File: src/rtl/audio_level_sequencer_pkg.sv
// Shared types and constants for the audio level sequencer: state encoding,
// level range and the preset recall table.
package audio_ctrl_pkg;

   localparam int unsigned LVL_W   = 3;
   localparam int unsigned LVL_MAX = (2 ** LVL_W) - 1;

   typedef enum logic [1:0] {
      IDLE      = 2'd0,
      RAMP_VOL  = 2'd1,
      RAMP_BASS = 2'd2
   } state_t;

   typedef struct packed {
      logic [LVL_W-1:0] vol;
      logic [LVL_W-1:0] bass;
   } preset_t;

   localparam preset_t PRESET_TBL [4] = '{
      '{vol: 3'd2, bass: 3'd2},
      '{vol: 3'd4, bass: 3'd3},
      '{vol: 3'd6, bass: 3'd5},
      '{vol: 3'd7, bass: 3'd1}
   };

endpackage

File: src/rtl/audio_level_sequencer_if.sv
// Request/level bundle between the control front end and the level sequencer.
// The mute input exists only when MUTE_EN is defined.
interface audio_level_sequencer_if
   import audio_ctrl_pkg::*;
#(
   parameter int unsigned LVL_W = audio_ctrl_pkg::LVL_W
);
   logic             vol_up;
   logic             vol_dn;
   logic             bass_up;
   logic             bass_dn;
   logic             preset_ld;
   logic [1:0]       preset_idx;
`ifdef MUTE_EN
   logic             mute;
`endif
   logic [LVL_W-1:0] vol_lvl;
   logic [LVL_W-1:0] bass_lvl;
   logic             busy;
   logic             ack;

   modport master (
      output vol_up, vol_dn, bass_up, bass_dn, preset_ld, preset_idx,
`ifdef MUTE_EN
      output mute,
`endif
      input  vol_lvl, bass_lvl, busy, ack
   );

   modport slave (
      input  vol_up, vol_dn, bass_up, bass_dn, preset_ld, preset_idx,
`ifdef MUTE_EN
      input  mute,
`endif
      output vol_lvl, bass_lvl, busy, ack
   );

endinterface

File: src/rtl/audio_level_sequencer_step_timer.sv
// Ramp pacing timer: tick is high during the STEP_DIV-th enabled cycle after clear,
// so a step taken on tick lands exactly STEP_DIV cycles after the clear.
module step_timer #(
   parameter int unsigned STEP_DIV = 4
) (
   input  logic clock,
   input  logic reset,
   input  logic clear,
   input  logic enable,
   output logic tick
);
   localparam int unsigned CNT_W = (STEP_DIV > 1) ? $clog2(STEP_DIV) : 1;
   localparam logic [CNT_W-1:0] CNT_LAST = CNT_W'(STEP_DIV - 1);

   logic [CNT_W-1:0] cnt;
   logic [CNT_W-1:0] cnt_nxt;

   always_comb begin
      cnt_nxt = cnt;
      if (clear) begin
         cnt_nxt = '0;
      end else if (enable) begin
         cnt_nxt = (cnt == CNT_LAST) ? '0 : cnt + 1'b1;
      end
   end

   // Tick is registered from the count the next cycle will hold.
   always_ff @(posedge clock) begin
      if (reset) begin
         cnt  <= '0;
         tick <= 1'b0;
      end else begin
         cnt  <= cnt_nxt;
         tick <= (clear || enable) && (cnt_nxt == CNT_LAST);
      end
   end

endmodule

File: src/rtl/audio_level_sequencer.sv
// Volume/bass level sequencer: arbitrates step and preset requests in IDLE, then ramps
// volume and bass one step per STEP_DIV cycles. Optional mute/fade-in under MUTE_EN.
module audio_level_sequencer
   import audio_ctrl_pkg::*;
#(
   parameter int unsigned LVL_W    = audio_ctrl_pkg::LVL_W,
   parameter int unsigned STEP_DIV = 4
) (
   input logic                   clock,
   input logic                   reset,
   audio_level_sequencer_if.slave bus
);
   localparam logic [LVL_W-1:0] LVL_TOP = LVL_W'(LVL_MAX);

   state_t           state, state_nxt;
   logic [LVL_W-1:0] vol_q, vol_nxt, bass_q, bass_nxt;
   logic [LVL_W-1:0] vol_tgt, vol_tgt_nxt, bass_tgt, bass_tgt_nxt;
   logic             ack_q, ack_nxt, busy_q, busy_nxt;
   logic             tmr_clr, tmr_en, tick;
   logic             accept_ok;
   logic             vol_req, bass_req;

   function automatic logic [LVL_W-1:0] step_toward(input logic [LVL_W-1:0] lvl,
                                                    input logic [LVL_W-1:0] tgt);
      return (lvl < tgt) ? lvl + 1'b1 : lvl - 1'b1;
   endfunction

   step_timer #(.STEP_DIV(STEP_DIV)) u_step_timer (
      .clock  (clock),
      .reset  (reset),
      .clear  (tmr_clr),
      .enable (tmr_en),
      .tick   (tick)
   );

   // Opposing up/down requests cancel each other.
   assign vol_req  = bus.vol_up ^ bus.vol_dn;
   assign bass_req = bus.bass_up ^ bus.bass_dn;

   always_ff @(posedge clock) begin
      if (reset) begin
         state    <= IDLE;
         vol_q    <= '0;
         bass_q   <= '0;
         vol_tgt  <= '0;
         bass_tgt <= '0;
         ack_q    <= 1'b0;
         busy_q   <= 1'b0;
      end else begin
         state    <= state_nxt;
         vol_q    <= vol_nxt;
         bass_q   <= bass_nxt;
         vol_tgt  <= vol_tgt_nxt;
         bass_tgt <= bass_tgt_nxt;
         ack_q    <= ack_nxt;
         busy_q   <= busy_nxt;
      end
   end

   always_comb begin
      state_nxt    = state;
      vol_nxt      = vol_q;
      bass_nxt     = bass_q;
      vol_tgt_nxt  = vol_tgt;
      bass_tgt_nxt = bass_tgt;
      ack_nxt      = 1'b0;
      busy_nxt     = busy_q;
      tmr_clr      = 1'b0;
      tmr_en       = 1'b0;
      case (state)
         IDLE: begin
            busy_nxt = 1'b0;
            if (accept_ok && (bus.preset_ld || vol_req || bass_req)) begin
               state_nxt = RAMP_VOL;
               ack_nxt   = 1'b1;
               busy_nxt  = 1'b1;
               tmr_clr   = 1'b1;
               if (bus.preset_ld) begin
                  vol_tgt_nxt  = LVL_W'(PRESET_TBL[bus.preset_idx].vol);
                  bass_tgt_nxt = LVL_W'(PRESET_TBL[bus.preset_idx].bass);
               end else if (vol_req) begin
                  if (bus.vol_up) vol_tgt_nxt = (vol_q == LVL_TOP) ? vol_q : vol_q + 1'b1;
                  else            vol_tgt_nxt = (vol_q == '0)      ? vol_q : vol_q - 1'b1;
               end else begin
                  if (bus.bass_up) bass_tgt_nxt = (bass_q == LVL_TOP) ? bass_q : bass_q + 1'b1;
                  else             bass_tgt_nxt = (bass_q == '0)      ? bass_q : bass_q - 1'b1;
               end
            end
         end
         RAMP_VOL: begin
            if (vol_q == vol_tgt) begin
               state_nxt = RAMP_BASS;
               tmr_clr   = 1'b1;
            end else begin
               tmr_en = 1'b1;
               if (tick) vol_nxt = step_toward(vol_q, vol_tgt);
            end
         end
         RAMP_BASS: begin
            if (bass_q == bass_tgt) begin
               state_nxt = IDLE;
               busy_nxt  = 1'b0;
               tmr_clr   = 1'b1;
            end else begin
               tmr_en = 1'b1;
               if (tick) bass_nxt = step_toward(bass_q, bass_tgt);
            end
         end
         default: begin
            state_nxt = IDLE;
            busy_nxt  = 1'b0;
         end
      endcase
   end

   assign bus.bass_lvl = bass_q;
   assign bus.ack      = ack_q;

`ifdef MUTE_EN
   logic             mute_q, fade, fade_tick;
   logic [LVL_W-1:0] vol_out;

   step_timer #(.STEP_DIV(STEP_DIV)) u_fade_timer (
      .clock  (clock),
      .reset  (reset),
      .clear  (!fade),
      .enable (fade),
      .tick   (fade_tick)
   );

   // Output volume is forced to 0 while muted and fades back in after release.
   always_ff @(posedge clock) begin
      if (reset) begin
         mute_q  <= 1'b0;
         fade    <= 1'b0;
         vol_out <= '0;
      end else begin
         mute_q <= bus.mute;
         if (bus.mute) begin
            fade    <= 1'b0;
            vol_out <= '0;
         end else if (mute_q) begin
            fade    <= 1'b1;
            vol_out <= '0;
         end else if (fade) begin
            if (vol_out == vol_q)  fade    <= 1'b0;
            else if (fade_tick)    vol_out <= step_toward(vol_out, vol_q);
         end
      end
   end

   assign accept_ok   = !fade;
   assign bus.vol_lvl = (mute_q || fade) ? vol_out : vol_q;
   assign bus.busy    = busy_q | fade;
`else
   assign accept_ok   = 1'b1;
   assign bus.vol_lvl = vol_q;
   assign bus.busy    = busy_q;
`endif

endmodule

File: src/flat_wrapper.sv
// flat-port wrapper written by rule: the top's interface ports become plain ports
module audio_level_sequencer_flat import audio_ctrl_pkg::*;
#(
   parameter int unsigned LVL_W    = audio_ctrl_pkg::LVL_W,
   parameter int unsigned STEP_DIV = 4
)
  (clock, reset, bus_vol_up, bus_vol_dn, bus_bass_up, bus_bass_dn, bus_preset_ld, bus_preset_idx, bus_vol_lvl, bus_bass_lvl, bus_busy, bus_ack);
  audio_level_sequencer_if #(.LVL_W(LVL_W)) bus_i ();
  input logic clock;
  input logic reset;
  input wire logic [$bits(bus_i.vol_up)-1:0] bus_vol_up;
  input wire logic [$bits(bus_i.vol_dn)-1:0] bus_vol_dn;
  input wire logic [$bits(bus_i.bass_up)-1:0] bus_bass_up;
  input wire logic [$bits(bus_i.bass_dn)-1:0] bus_bass_dn;
  input wire logic [$bits(bus_i.preset_ld)-1:0] bus_preset_ld;
  input wire logic [$bits(bus_i.preset_idx)-1:0] bus_preset_idx;
  output wire logic [$bits(bus_i.vol_lvl)-1:0] bus_vol_lvl;
  output wire logic [$bits(bus_i.bass_lvl)-1:0] bus_bass_lvl;
  output wire logic [$bits(bus_i.busy)-1:0] bus_busy;
  output wire logic [$bits(bus_i.ack)-1:0] bus_ack;
  assign bus_i.vol_up = bus_vol_up;
  assign bus_i.vol_dn = bus_vol_dn;
  assign bus_i.bass_up = bus_bass_up;
  assign bus_i.bass_dn = bus_bass_dn;
  assign bus_i.preset_ld = bus_preset_ld;
  assign bus_i.preset_idx = bus_preset_idx;
  assign bus_vol_lvl = bus_i.vol_lvl;
  assign bus_bass_lvl = bus_i.bass_lvl;
  assign bus_busy = bus_i.busy;
  assign bus_ack = bus_i.ack;
  audio_level_sequencer #(.LVL_W(LVL_W), .STEP_DIV(STEP_DIV)) u_core (.clock(clock), .reset(reset), .bus(bus_i));
endmodule
File: config.mk
export PLATFORM = ihp-sg13g2
export DESIGN_NAME = audio_level_sequencer_flat
export DESIGN_NICKNAME = d
export VERILOG_FILES = /design/src/rtl/audio_level_sequencer_pkg.sv /design/src/rtl/audio_level_sequencer_if.sv /design/src/rtl/audio_level_sequencer_step_timer.sv /design/src/rtl/audio_level_sequencer.sv /design/src/flat_wrapper.sv
export SDC_FILE = /design/constraint.sdc
export NUM_CORES = 1
export LEC_CHECK = 0
export ABC_AREA = 1
export BUFFER_PORTS_ARGS = -buffer_cell sg13g2_buf_2
export CAP_MARGIN = 40
export CORE_MARGIN = 30
export CORE_UTILIZATION = 45
export CTS_CLUSTER_SIZE = 7
export DETAILED_ROUTE_END_ITERATION = 16
export GPL_TIMING_DRIVEN = 1
export PLACE_DENSITY = 0.7
export SYNTH_ARGS = -nofsm -noshare
export SYNTH_HDL_FRONTEND = slang
export SYNTH_SLANG_ARGS = --single-unit
File: constraint.sdc
create_clock -name clock -period 1.2 [get_ports clock]
set_clock_uncertainty 0.2 [all_clocks]
set_input_delay 0.24 -clock clock [delete_from_list [all_inputs] [get_ports clock]]
set_output_delay 0.24 -clock clock [all_outputs]
set_load 0.02 [all_outputs]
==> metrics.md, run 1 <==
| Metric | Value |
|---|---|
| Status | finished clean |
| Critical-path maximum fanout | 4 |
| Post-DRT Antenna Nets | 0 |
| Max rail drop VDD | 0.00477 V |
| Die height | 131 um |
| Drt initial violations | 127 |
| Synth top area cells | dfrbpq_1, nand2_1, o21ai_1 |
| Io pins | 17 |
| Avg WL per Cell | 20.0 um |
| Clock Tree Root | buf_4 |
| Register clock-pin slew on the reported worst setup and hold paths | 40 ps |
| Top-count cell post-synth | nand2_1 |
| Total Routing Usage GR | 0.0366 |
| Die width | 131 um |
| Area after DPL | 2630 um2 |
| Top delay family on crit path | simple AND/OR/NAND/NOR gates |
| Post-route cell area | 2830 um2 |
| Final net count | 243 |
| Initial antenna violation count | 0 |
| DR vias/cell | 5.38 |
| Sink Count | 19 |
| Mapped cell area | 2280 um2 |
| Vias after detailed routing | 1253 |
| N_diodes | 0 |
| Starting density of the core | 0.475 |
| TritonCTS Buffers | 5 |
| CP Class | flop to flop |
| First drt pass iteration count | 4 |
| Seq cells post-synth | 19 |
| Yosys warns | 1 |
| Worst path most repeated cell | nand2_2 |
| Syn Inst Count | 175 |
| Seq/Total Area, Yosys | 0.408 |
| Reg2reg setup slack | 40 ps |
| Pin count of the biggest net entering global routing | 8 |
| Std-Cell Rows | 18 |
| Netlist cell types | 25 |
| First-pass GRT wire length | 7110 um |
| Average cell area after synthesis | 13.0 um2 |
| Fin util | 0.589 |
| # Taps | 0 |
| Bufs and invs on worst path | 1 |
| CP max stage delay | 210 ps |
| Area leader, netlist | dfrbpq_1 |
| Hold buffer count at CTS | 0 |
| Worst min-delay path category | input pin to flop |
| # port buffers | 16 |
| Max-Cap Viols | 0 |
| Slew Limit Headroom | 0.935 |
| Post-place setup slack | -14.7 ps |
| Worst skew pair latency | 190 ps |
| Setup violators final | 0 |
| Fin crit share | 0.968 |
| Detail Placement HPWL | 3620 um |
| WP data required | 1060 ps |
| Final Non-Filler Cells | 233 |
| Grt ovf | 0 |
| Die ar. | 17200 um2 |
| Top FF cell, synth | dfrbpq_1 |
| Worst-case clock buffer depth | 2 |
| Fin. max-slew vios | 0 |
| Leakage | 134 nW |
| Power per cell area | 568 nW/um2 |
| Share of the synthesized area in the top cell type | 0.408 |
| Share of cells above drive strength 1 | 0.270 |
| Critical Path End Type | flop |
| Startpoint Class | flop |
| Slew at the pin with the worst max-slew slack | 163 ps |
| CP arrival | 1020 ps |
| Number of global-route vias before repair | 1218 |
| Post-Route WL | 4660 um |
| Tot Pwr | 0.00161 W |
| RSZ-0062 raised after global routing | yes |
| Crit-path cells | inv_4 -> nand2_1 -> nor2b_2 -> nand2_2 -> nand2_2 -> nor2_2 -> o21ai_1 -> a21oi_1 |
| Pins over their fanout limit | 0 |
| Post-synth top cells | nand2_1, o21ai_1, dfrbpq_1 |
| Final Hold Fails | 0 |
| Slowest library cell on the worst path | dfrbpq_2 |
| Area grow syn2layout | 24.0% |
| Worst Setup Slack, final | 37.8 ps |
| Fmax | 0.860 GHz |
| CTS tree | done |
| Placed cells | 220 |
| Max H-tree Level | 2 |
| Crit path time final | 1160 ps |
| Core area | 4800 um2 |
| Drt drc | 0 |
| RD Place Congestion | 0.488 |
routing by layer:
| metal | routed length (um) | track usage |
|---|---|---|
| Metal2 | 2730 | 0.0948 |
| Metal3 | 1790 | 0.0558 |
| Metal4 | 138 | 0 |
| Metal5 | 0 | 0 |
stage by stage:
stage                     setup TNS (ps)  hold slack, ps
final                                  0            24.4
after global routing               -38.7            14.8
after CTS                              0            19.0
after detailed placement           -14.7            92.6
after global placement                 0            85.7
after floorplan                        0            70.0
path summary, 6_finish.rpt:
path / from / to / depth (start not counted)
worst max-delay path: u_core.bus.vol_lvl[2] / u_core.bus.vol_lvl[2] / 8
worst min-delay path: reset / u_core.state[1] / 2
worst max register to register: u_core.bus.vol_lvl[2] / u_core.bus.vol_lvl[2] / 8
worst min register to register: u_core.u_step_timer.cnt[1] / u_core.u_step_timer.tick / 2
report_power, final:
group	internal (W)	switching (W)	total [W]
Sequential	0.000944	0.0000335	0.000977
Clock	0.000156	0.000149	0.000305
Combinational	0.000128	0.000194	0.000323
worst register-to-register path: stages (launching register included):
cell	delay, ps
dfrbpq_2	210
inv_4	30
nand2_1	70
nor2b_2	110
nand2_2	40
nand2_2	70
nor2_2	120
o21ai_1	90
a21oi_1	90
cells in the final DEF (no fill, tap or decap), drive strengths merged, types with 4 or more instances in the layout:
cell and instances:
nand2b 4, tiehi 19, a21oi 18, xnor2 6, nor2 19, o21ai 21, nand2 38, dfrbpq 19
buf 40, nor2b 7, nand3 9, inv 23
layout make-up:
| cell class | instances | area, um2 |
|---|---|---|
| clock buffer | 5 | 72.6 |
| fill | 288 | 1970 |
| sequential | 19 | 949 |
| inverter | 22 | 136 |
| timing repair buffer | 35 | 287 |
| tie | 19 | 138 |
| multi-input combinational | 132 | 1240 |
| clock inverter | 1 | 5.44 |
cell families (layout without fill, tap and decap cells):
group	after synthesis	after routing	synth area share
DFF	19	19	0.408
other	1	19	0.00318
AOI/OAI and AO/OA	42	42	0.172
buffers and inverters	23	63	0.0605
xor gates and xnor gates	7	7	0.0446
and+or+nand+nor	83	83	0.311
registers in the layout, summed over array words and instances, names as in the netlist:
name                      cells
u_core.bass_tgt               3
u_core.bus.bass_lvl           3
u_core.bus.vol_lvl            3
u_core.vol_tgt                3
u_core.state                  2
u_core.u_step_timer.cnt       2
u_core.bus.ack                1
u_core.bus.busy               1
u_core.u_step_timer.tick      1
repair_timing:
item,4_1_cts,5_1_grt
resized for setup,2,21
gates cloned,0,0
setup buffers,0,7
setup endpoints to repair,1,10
pin swaps,0,2
No activity file was read; power rests on OpenSTA's default activity.
==> inputs of run 2 (changes only) <==
--- a/config.mk
+++ b/config.mk
@@ -5,7 +5,6 @@
 export SDC_FILE = /design/constraint.sdc
 export NUM_CORES = 1
 export LEC_CHECK = 0
-export ABC_AREA = 1
 export BUFFER_PORTS_ARGS = -buffer_cell sg13g2_buf_2
 export CAP_MARGIN = 40
 export CORE_MARGIN = 30
@@ -13,6 +12,7 @@
 export CTS_CLUSTER_SIZE = 7
 export DETAILED_ROUTE_END_ITERATION = 16
 export GPL_TIMING_DRIVEN = 1
+export HOLD_SLACK_MARGIN = 0.05
 export PLACE_DENSITY = 0.7
 export SYNTH_ARGS = -nofsm -noshare
 export SYNTH_HDL_FRONTEND = slang
==> metrics.md, run 2 <==
| Metric | Value |
|---|---|
| First drt pass iteration count | 4 (unchanged) |
| Sw Share | 0.231 (-0.00395) |
| First-pass GRT wire length | 8620 um (+21%) |
| HP Start | u_core.bus.busy |
| Clock power frac | 0.202 (+0.012) |
| Filler Cell Count | 289 (+0.35%) |
| Number of global-route vias before repair | 1414 (+16%) |
| Die width | 133 um (+1.7%) |
| Std-Cell Rows | 19 (+1) |
| Detail Placement HPWL | 4210 um (+16%) |
| Worst min-delay path category | flop to flop |
| Yosys warns | 1 (unchanged) |
| Metal4 Usage GRT | 0.000519 (+0.000519) |
| Synth top area cells | dfrbpq_1, a21oi_1, nor2_1 |
| Starting density of the core | 0.462 (-0.0128) |
| Max rail drop VDD | 0.00263 V (-45%) |
| Worst Hold Path EP | u_core.bus.busy |
| GRT busiest layer | Metal2 |
| Syn Inst Count | 175 (unchanged) |
| Fin util | 0.613 (+0.0237) |
| Fmax | 0.795 GHz (-7.6%) |
| Final net count | 264 (+8.6%) |
| Share of the synthesized area in the top cell type | 0.385 (-0.0239) |
| Max-Cap Viols | 0 (unchanged) |
| Worst skew pair latency | 190 ps (about the same) |
| RD Place Congestion | 0.511 (+4.7%) |
| GRT Metal3 Usage | 0.0597 (+0.00388) |
| Reg2reg start | u_core.bass_tgt[1] |
| Critical-path maximum fanout | 4 (unchanged) |
| CP arrival | 1130 ps (+110 ps) |
| Seq cells post-synth | 19 (unchanged) |
| Area leader, netlist | dfrbpq_1 |
| DR WL Metal3 | 2050 um (+14%) |
| Internal Power | 0.00127 W (+3.2%) |
| Status | finished with violations |
| Slew at the pin with the worst max-slew slack | 202 ps (+39.6 ps) |
| CP Class | flop to flop |
| N_diodes | 0 (unchanged) |
| Fin crit share | 1.05 (+0.0801) |
| RSZ-0062 raised after global routing | yes |
| Sequential Power Share | 0.576 (-0.033) |
| XOR/XNOR Fraction of Synth Area | 0.0600 (+0.0154) |
| NetSw | 0.000381 W (+0.91%) |
| Critical Path End Type | flop |
| Fin. max-slew vios | 0 (unchanged) |
| Most frequent cells in the layout | buf_1, buf_2, nor2_1, a21oi_1, tiehi |
| # Taps | 0 (unchanged) |
| Max H-tree Level | 2 (unchanged) |
| WP data required | 1080 ps (+20 ps) |
| Die height | 133 um (+1.7%) |
| Io pins | 17 (unchanged) |
| Average cell area after synthesis | 13.8 um2 (+6.2%) |
| Reg-to-Reg End | u_core.bus.bass_lvl[1] |
| Comb pwr share | 0.222 (+0.021) |
| Worst r2r path cells | 6 (-2) |
| Final Hold Fails | 0 (unchanged) |
| Compound-cell area share of the yosys netlist | 0.193 (+0.0206) |
| Post-synth top cells | a21oi_1, nor2_1, dfrbpq_1 |
| Clock Tree Root | buf_4 |
| Core area | 5240 um2 (+9.1%) |
| Initial antenna violation count | 0 (unchanged) |
| Simple logic cell fraction of the synthesized area | 0.277 (-0.0339) |
| Largest family of logic cells by synthesized area | simple AND/OR/NAND/NOR gates |
| Share of cells above drive strength 1 | 0.230 (-0.0399) |
| Power per cell area | 513 nW/um2 (-9.6%) |
| Metal2 usage | 0.118 (+0.0232) |
| Drt initial violations | 75 (-41%) |
| Mapped cell area | 2420 um2 (+6.2%) |
| Vias after detailed routing | 1419 (+13%) |
| Seq/Total Area, Yosys | 0.385 (-0.0239) |
| Netlist cell types | 29 (+16%) |
| Total Routing Usage GR | 0.0429 (+0.00632) |
| Pins over their fanout limit | 0 (unchanged) |
| Placed cells | 245 (+11%) |
| Drt drc | 0 (unchanged) |
| Startpoint Class | flop |
| Commonest non-fill, non-tap cell in the layout | buf_1 |
| Top FF cell, synth | dfrbpq_1 |
| Die ar. | 17800 um2 (+3.3%) |
| Crit path time final | 1260 ps (+96.2 ps) |
| Worst Setup Slack, final | -58.3 ps (-96.2 ps) |
| Register clock-pin slew on the reported worst setup and hold paths | 50 ps (about the same) |
| Area grow syn2layout | 32.6% |
| Leakage | 144 nW (+8.0%) |
| Final Non-Filler Cells | 256 (+9.9%) |
| Slew Limit Headroom | 0.919 (-0.0158) |
| Grt ovf | 0 (unchanged) |
| Reg2reg setup slack | -60 ps (-100 ps) |
| Worst-case clock buffer depth | 2 (unchanged) |
| CTS tree | done |
| Setup violators final | 8 (+8) |
| Failing checks | negative setup slack |
| Mux contribution to synthesized area | 0.0300 (+0.0300) |
| DR WL Metal4 | 147 um (+6.5%) |
| # port buffers | 16 (unchanged) |
| Avg WL per Cell | 21.2 um (+6.2%) |
| DR vias/cell | 5.54 (+3.1%) |
| Sink Count | 19 (unchanged) |
| Post-Route WL | 5440 um (+17%) |
| Routed Metal2 length | 3240 um (+19%) |
| Post-DRT Antenna Nets | 0 (unchanged) |
| TritonCTS Buffers | 5 (unchanged) |
| Top-count cell post-synth | a21oi_1 |
| Pin count of the biggest net entering global routing | 9 (+1) |
| Worst hold path cell count | 2 (unchanged) |
## run 2: worst max path at each step
stage / startpoint / endpoint / slack (ps) / cells after the start
after global placement: u_core.bus.bass_lvl[1] / u_core.bass_tgt[1] / -80 / 7
after global routing: u_core.bus.vol_lvl[2] / u_core.bus.vol_lvl[1] / -140 / 6
final: u_core.bass_tgt[1] / u_core.bus.bass_lvl[1] / -60 / 6
after detailed placement: u_core.bus.bass_lvl[1] / u_core.bass_tgt[1] / -90 / 7
after floorplan: u_core.bus.bass_lvl[0] / u_core.u_step_timer.cnt[0] / -50 / 5
after CTS: u_core.bass_tgt[1] / u_core.u_step_timer.cnt[0] / -50 / 6
## run 2: cells by family after synthesis
kind of cell	Yosys count
muxes	4
buffers and inverters	17
xor gates and xnor gates	10
DFF	19
and+or+nand+nor	77
other	1
AOI/OAI and AO/OA	47
## run 2: per-stage QoR
stage	TNS [ps]	power, W	setup WS, ps	area (um2)	hold slack (ps)
4_1_cts	-186	0.00163	-50.0	3120	111
5_1_grt	-996	0.00173	-139	3210	132
3_5_place_dp	-463	0.00128	-92.5	2960	99.6
3_3_place_gp	-241	0.00127	-76.8	2960	90.1
6_report	-291	0.00165	-58.3	3210	106
2_1_floorplan	-84.4	0.00115	-47.2	2590	107
## run 2: metal layers
| layer | share of wire | up-vias |
|---|---|---|
| Metal1 | - | 758 |
| Metal2 | 0.60 | 630 |
| Metal3 | 0.38 | 31 |
| Metal4 | 0.027 | 0 |
| Metal5 | 0 | - |
## run 2: worst max-delay path, stage by stage (launching register included)
cell	delay, ps
dfrbpq_2	200
buf_2	100
nor2b_2	130
buf_1	90
nand2_1	60
a221oi_1	180
mux2_1	190
## run 2: what timing repair did
action	CTS	global route
endpoints found under the setup margin	12	17
gates cloned	0	0
setup buffers	2	2
hold buffers	0	0
pin swaps	6	9
gates resized for setup	17	17
## run 2: cell type report
class                   instances  area (um2)  share of cell area
tie cells                      19         138              0.0430
clock buffers                   7        87.1              0.0271
clock inverters                 1        5.44             0.00170
multi-input cells             138        1390               0.433
inverters                       9        52.6              0.0164
repair buffers                 63         586               0.183
flip-flops and latches         19         951               0.296
## run 2: power by group through the flow
stage	Clock (W)	Combinational, W	Sequential, W
floorplan	0	0.000193	0.000959
global placement	0	0.000320	0.000951
detailed placement	0	0.000332	0.000953
CTS	0.000342	0.000345	0.000943
global route	0.000372	0.000403	0.000951
finish	0.000333	0.000366	0.000949
==> inputs of run 3 (changes only) <==
--- a/config.mk
+++ b/config.mk
@@ -5,6 +5,7 @@
 export SDC_FILE = /design/constraint.sdc
 export NUM_CORES = 1
 export LEC_CHECK = 0
+export ABC_CLOCK_PERIOD_IN_PS = 1200
 export BUFFER_PORTS_ARGS = -buffer_cell sg13g2_buf_2
 export CAP_MARGIN = 40
 export CORE_MARGIN = 30
@@ -13,7 +14,8 @@
 export DETAILED_ROUTE_END_ITERATION = 16
 export GPL_TIMING_DRIVEN = 1
 export HOLD_SLACK_MARGIN = 0.05
-export PLACE_DENSITY = 0.7
+export PLACE_DENSITY_LB_ADDON = 0.15
+export RECOVER_POWER = 50
 export SYNTH_ARGS = -nofsm -noshare
 export SYNTH_HDL_FRONTEND = slang
 export SYNTH_SLANG_ARGS = --single-unit
==> metrics.md, run 3 (synthesized netlist as in run 2, its figures left out) <==
| Metric | Value |
|---|---|
| Final Hold Fails | 0 (unchanged) |
| Final Non-Filler Cells | 261 (+2.0%) |
| First-pass GRT wire length | 8060 um (-6.4%) |
| Status | finished with violations |
| Crit path time final | 1280 ps (+26.2 ps) |
| N_diodes | 0 (unchanged) |
| Commonest non-fill, non-tap cell in the layout | buf_1 |
| Internal Power | 0.00125 W (-1.0%) |
| RSZ-0062 raised after global routing | yes |
| Max rail drop VDD | 0.00511 V (+94%) |
| Total Routing Usage GR | 0.0400 (-0.00289) |
| Placed cells | 251 (+2.4%) |
| Crit-path cells | buf_1 -> nor2b_2 -> o21ai_1 -> a21oi_1 -> a221oi_1 -> mux2_1 |
| CP arrival | 1150 ps (+20 ps) |
| Core area | 5240 um2 (unchanged) |
| Post-Route WL | 5180 um (-4.7%) |
| Fin crit share | 1.07 (+0.0218) |
| Detail Placement HPWL | 4220 um (+0.35%) |
| Die width | 133 um (unchanged) |
| Drt drc | 0 (unchanged) |
| Area grow syn2layout | 32.7% (about the same) |
| Power per cell area | 508 nW/um2 (-1.1%) |
| Fin. max-slew vios | 0 (unchanged) |
| Slew at the pin with the worst max-slew slack | 208 ps (+5.30 ps) |
| Filler Cell Count | 313 (+8.3%) |
| NetSw | 0.000376 W (-1.3%) |
| CP Class | flop to flop |
| Avg WL per Cell | 19.9 um (-6.6%) |
| Slew Limit Headroom | 0.917 (-0.00211) |
| # port buffers | 16 (unchanged) |
| TritonCTS Buffers | 5 (unchanged) |
| Setup violators final | 8 (unchanged) |
| Share of cells above drive strength 1 | 0.180 (-0.0504) |
| Pins over their fanout limit | 0 (unchanged) |
| Max-Cap Viols | 0 (unchanged) |
| WP data required | 1070 ps (about the same) |
| Slowest library cell on the worst path | dfrbpq_2 |
| Clock Tree Root | buf_4 |
| WHS | 100 ps (-5.52 ps) |
| Failing checks | negative setup slack |
| Number of global-route vias before repair | 1360 (-3.8%) |
| Worst Setup Slack, final | -84.5 ps (-26.2 ps) |
| Initial antenna violation count | 0 (unchanged) |
| Leakage | 139 nW (-3.7%) |
| Critical Path End Type | flop |
| Vias after detailed routing | 1394 (-1.8%) |
| Worst skew pair latency | 190 ps (about the same) |
| Register clock-pin slew on the reported worst setup and hold paths | 40 ps (about the same) |
| Die height | 133 um (unchanged) |
| CP max stage delay | 200 ps (about the same) |
| Io pins | 17 (unchanged) |
| First drt pass iteration count | 4 (unchanged) |
| Critical-path maximum fanout | 4 (unchanged) |
| # Taps | 0 (unchanged) |
| Comb pwr share | 0.222 (about the same) |
| Fmax | 0.779 GHz (-2.0%) |
| Max H-tree Level | 2 (unchanged) |
| RD Place Congestion | 0.495 (-3.1%) |
| Startpoint Class | flop |
| Starting density of the core | 0.462 (unchanged) |
| Sw Share | 0.230 (-0.000550) |
| Clock power frac | 0.198 (-0.004) |
| Sequential Power Share | 0.580 (+0.004) |
| Pin count of the biggest net entering global routing | 9 (unchanged) |
| CTS tree | done |
| Drt initial violations | 108 (+44%) |
| DR vias/cell | 5.34 (-3.6%) |
| Sink Count | 19 (unchanged) |
| Grt ovf | 0 (unchanged) |
| Die ar. | 17800 um2 (unchanged) |
| Final net count | 270 (+2.3%) |
| Worst min-delay path category | input pin to flop |
| Post-DRT Antenna Nets | 0 (unchanged) |
| Worst-case clock buffer depth | 2 (unchanged) |
| Most frequent cells in the layout | buf_1, a21oi_1, nor2_1, buf_2, tiehi |
| Std-Cell Rows | 19 (unchanged) |
## run 3: cell types whose count changed in the layout (fill, tap and decap cells not counted), sizes merged
cell         delta
buf             +4
dlygate4sd3     +1
## run 3: repair_timing
| action | 4_1_cts | 5_1_grt |
|---|---|---|
| setup buffers | 2 | 2 |
| setup endpoints to repair | 15 | 18 |
| hold buffers | 1 | 0 |
| pin swaps | 3 | 11 |
| gates resized for setup | 12 | 12 |
| hold endpoints to repair | 1 | 0 |
## run 3: final timing paths
kind / start / to / slack [ps] / cells past startpoint
max: u_core.bass_tgt[1] / u_core.bus.bass_lvl[1] / -80 / 6
min: reset / u_core.bus.vol_lvl[1] / 100 / 3
max reg2reg: u_core.bass_tgt[1] / u_core.bus.bass_lvl[1] / -80 / 6
min reg2reg: u_core.bus.busy / u_core.bus.busy / 110 / 2
## run 3: critical path: cells and delay by family (launching register included)
| family | cells | cell delay, ps |
|---|---|---|
| compound gates | 3 | 370 |
| flops | 1 | 200 |
| mux | 1 | 190 |
| simple gates | 1 | 110 |
| buf+inv | 1 | 100 |
## run 3: area by class of cell
| class | instances | area [um2] | area share |
|---|---|---|---|
| Multi-Input combinational cell | 138 | 1370 | 0.427 |
| Clock inverter | 1 | 5.44 | 0.00169 |
| Inverter | 9 | 52.6 | 0.0164 |
| Sequential cell | 19 | 947 | 0.295 |
| Tie cell | 19 | 138 | 0.0429 |
| Clock buffer | 6 | 79.8 | 0.0249 |
| Timing Repair Buffer | 69 | 617 | 0.192 |
## run 3: per-layer routing
metal   wire (um)  up-vias  GRT usage
Metal4        128        0   0.000778
Metal1          -      770          -
Metal3       2030       26     0.0585
Metal2       3030      598      0.106
Metal5          0        -          0
## run 3: metrics by stage
stage	total power (W)	setup TNS, ps	cell area, um2	utilization	setup WS (ps)
final	0.00163	-295	3210	0.613	-84.5
after floorplan	0.00115	-84.4	2590	-	-47.2
after global routing	0.00171	-1100	3210	0.613	-158
after detailed placement	0.00130	-602	3000	0.573	-106
after CTS	0.00164	-273	3150	0.601	-85.2
after global placement	0.00129	-340	3000	0.573	-78.3
## run 3: power groups by stage
| stage | Combinational, W | Clock, W | Sequential (W) |
|---|---|---|---|
| after floorplan | 0.000193 | 0 | 0.000959 |
| after CTS | 0.000356 | 0.000338 | 0.000945 |
| after global placement | 0.000335 | 0 | 0.000952 |
| after detailed placement | 0.000344 | 0 | 0.000953 |
| final | 0.000362 | 0.000322 | 0.000945 |
| after global routing | 0.000400 | 0.000363 | 0.000948 |
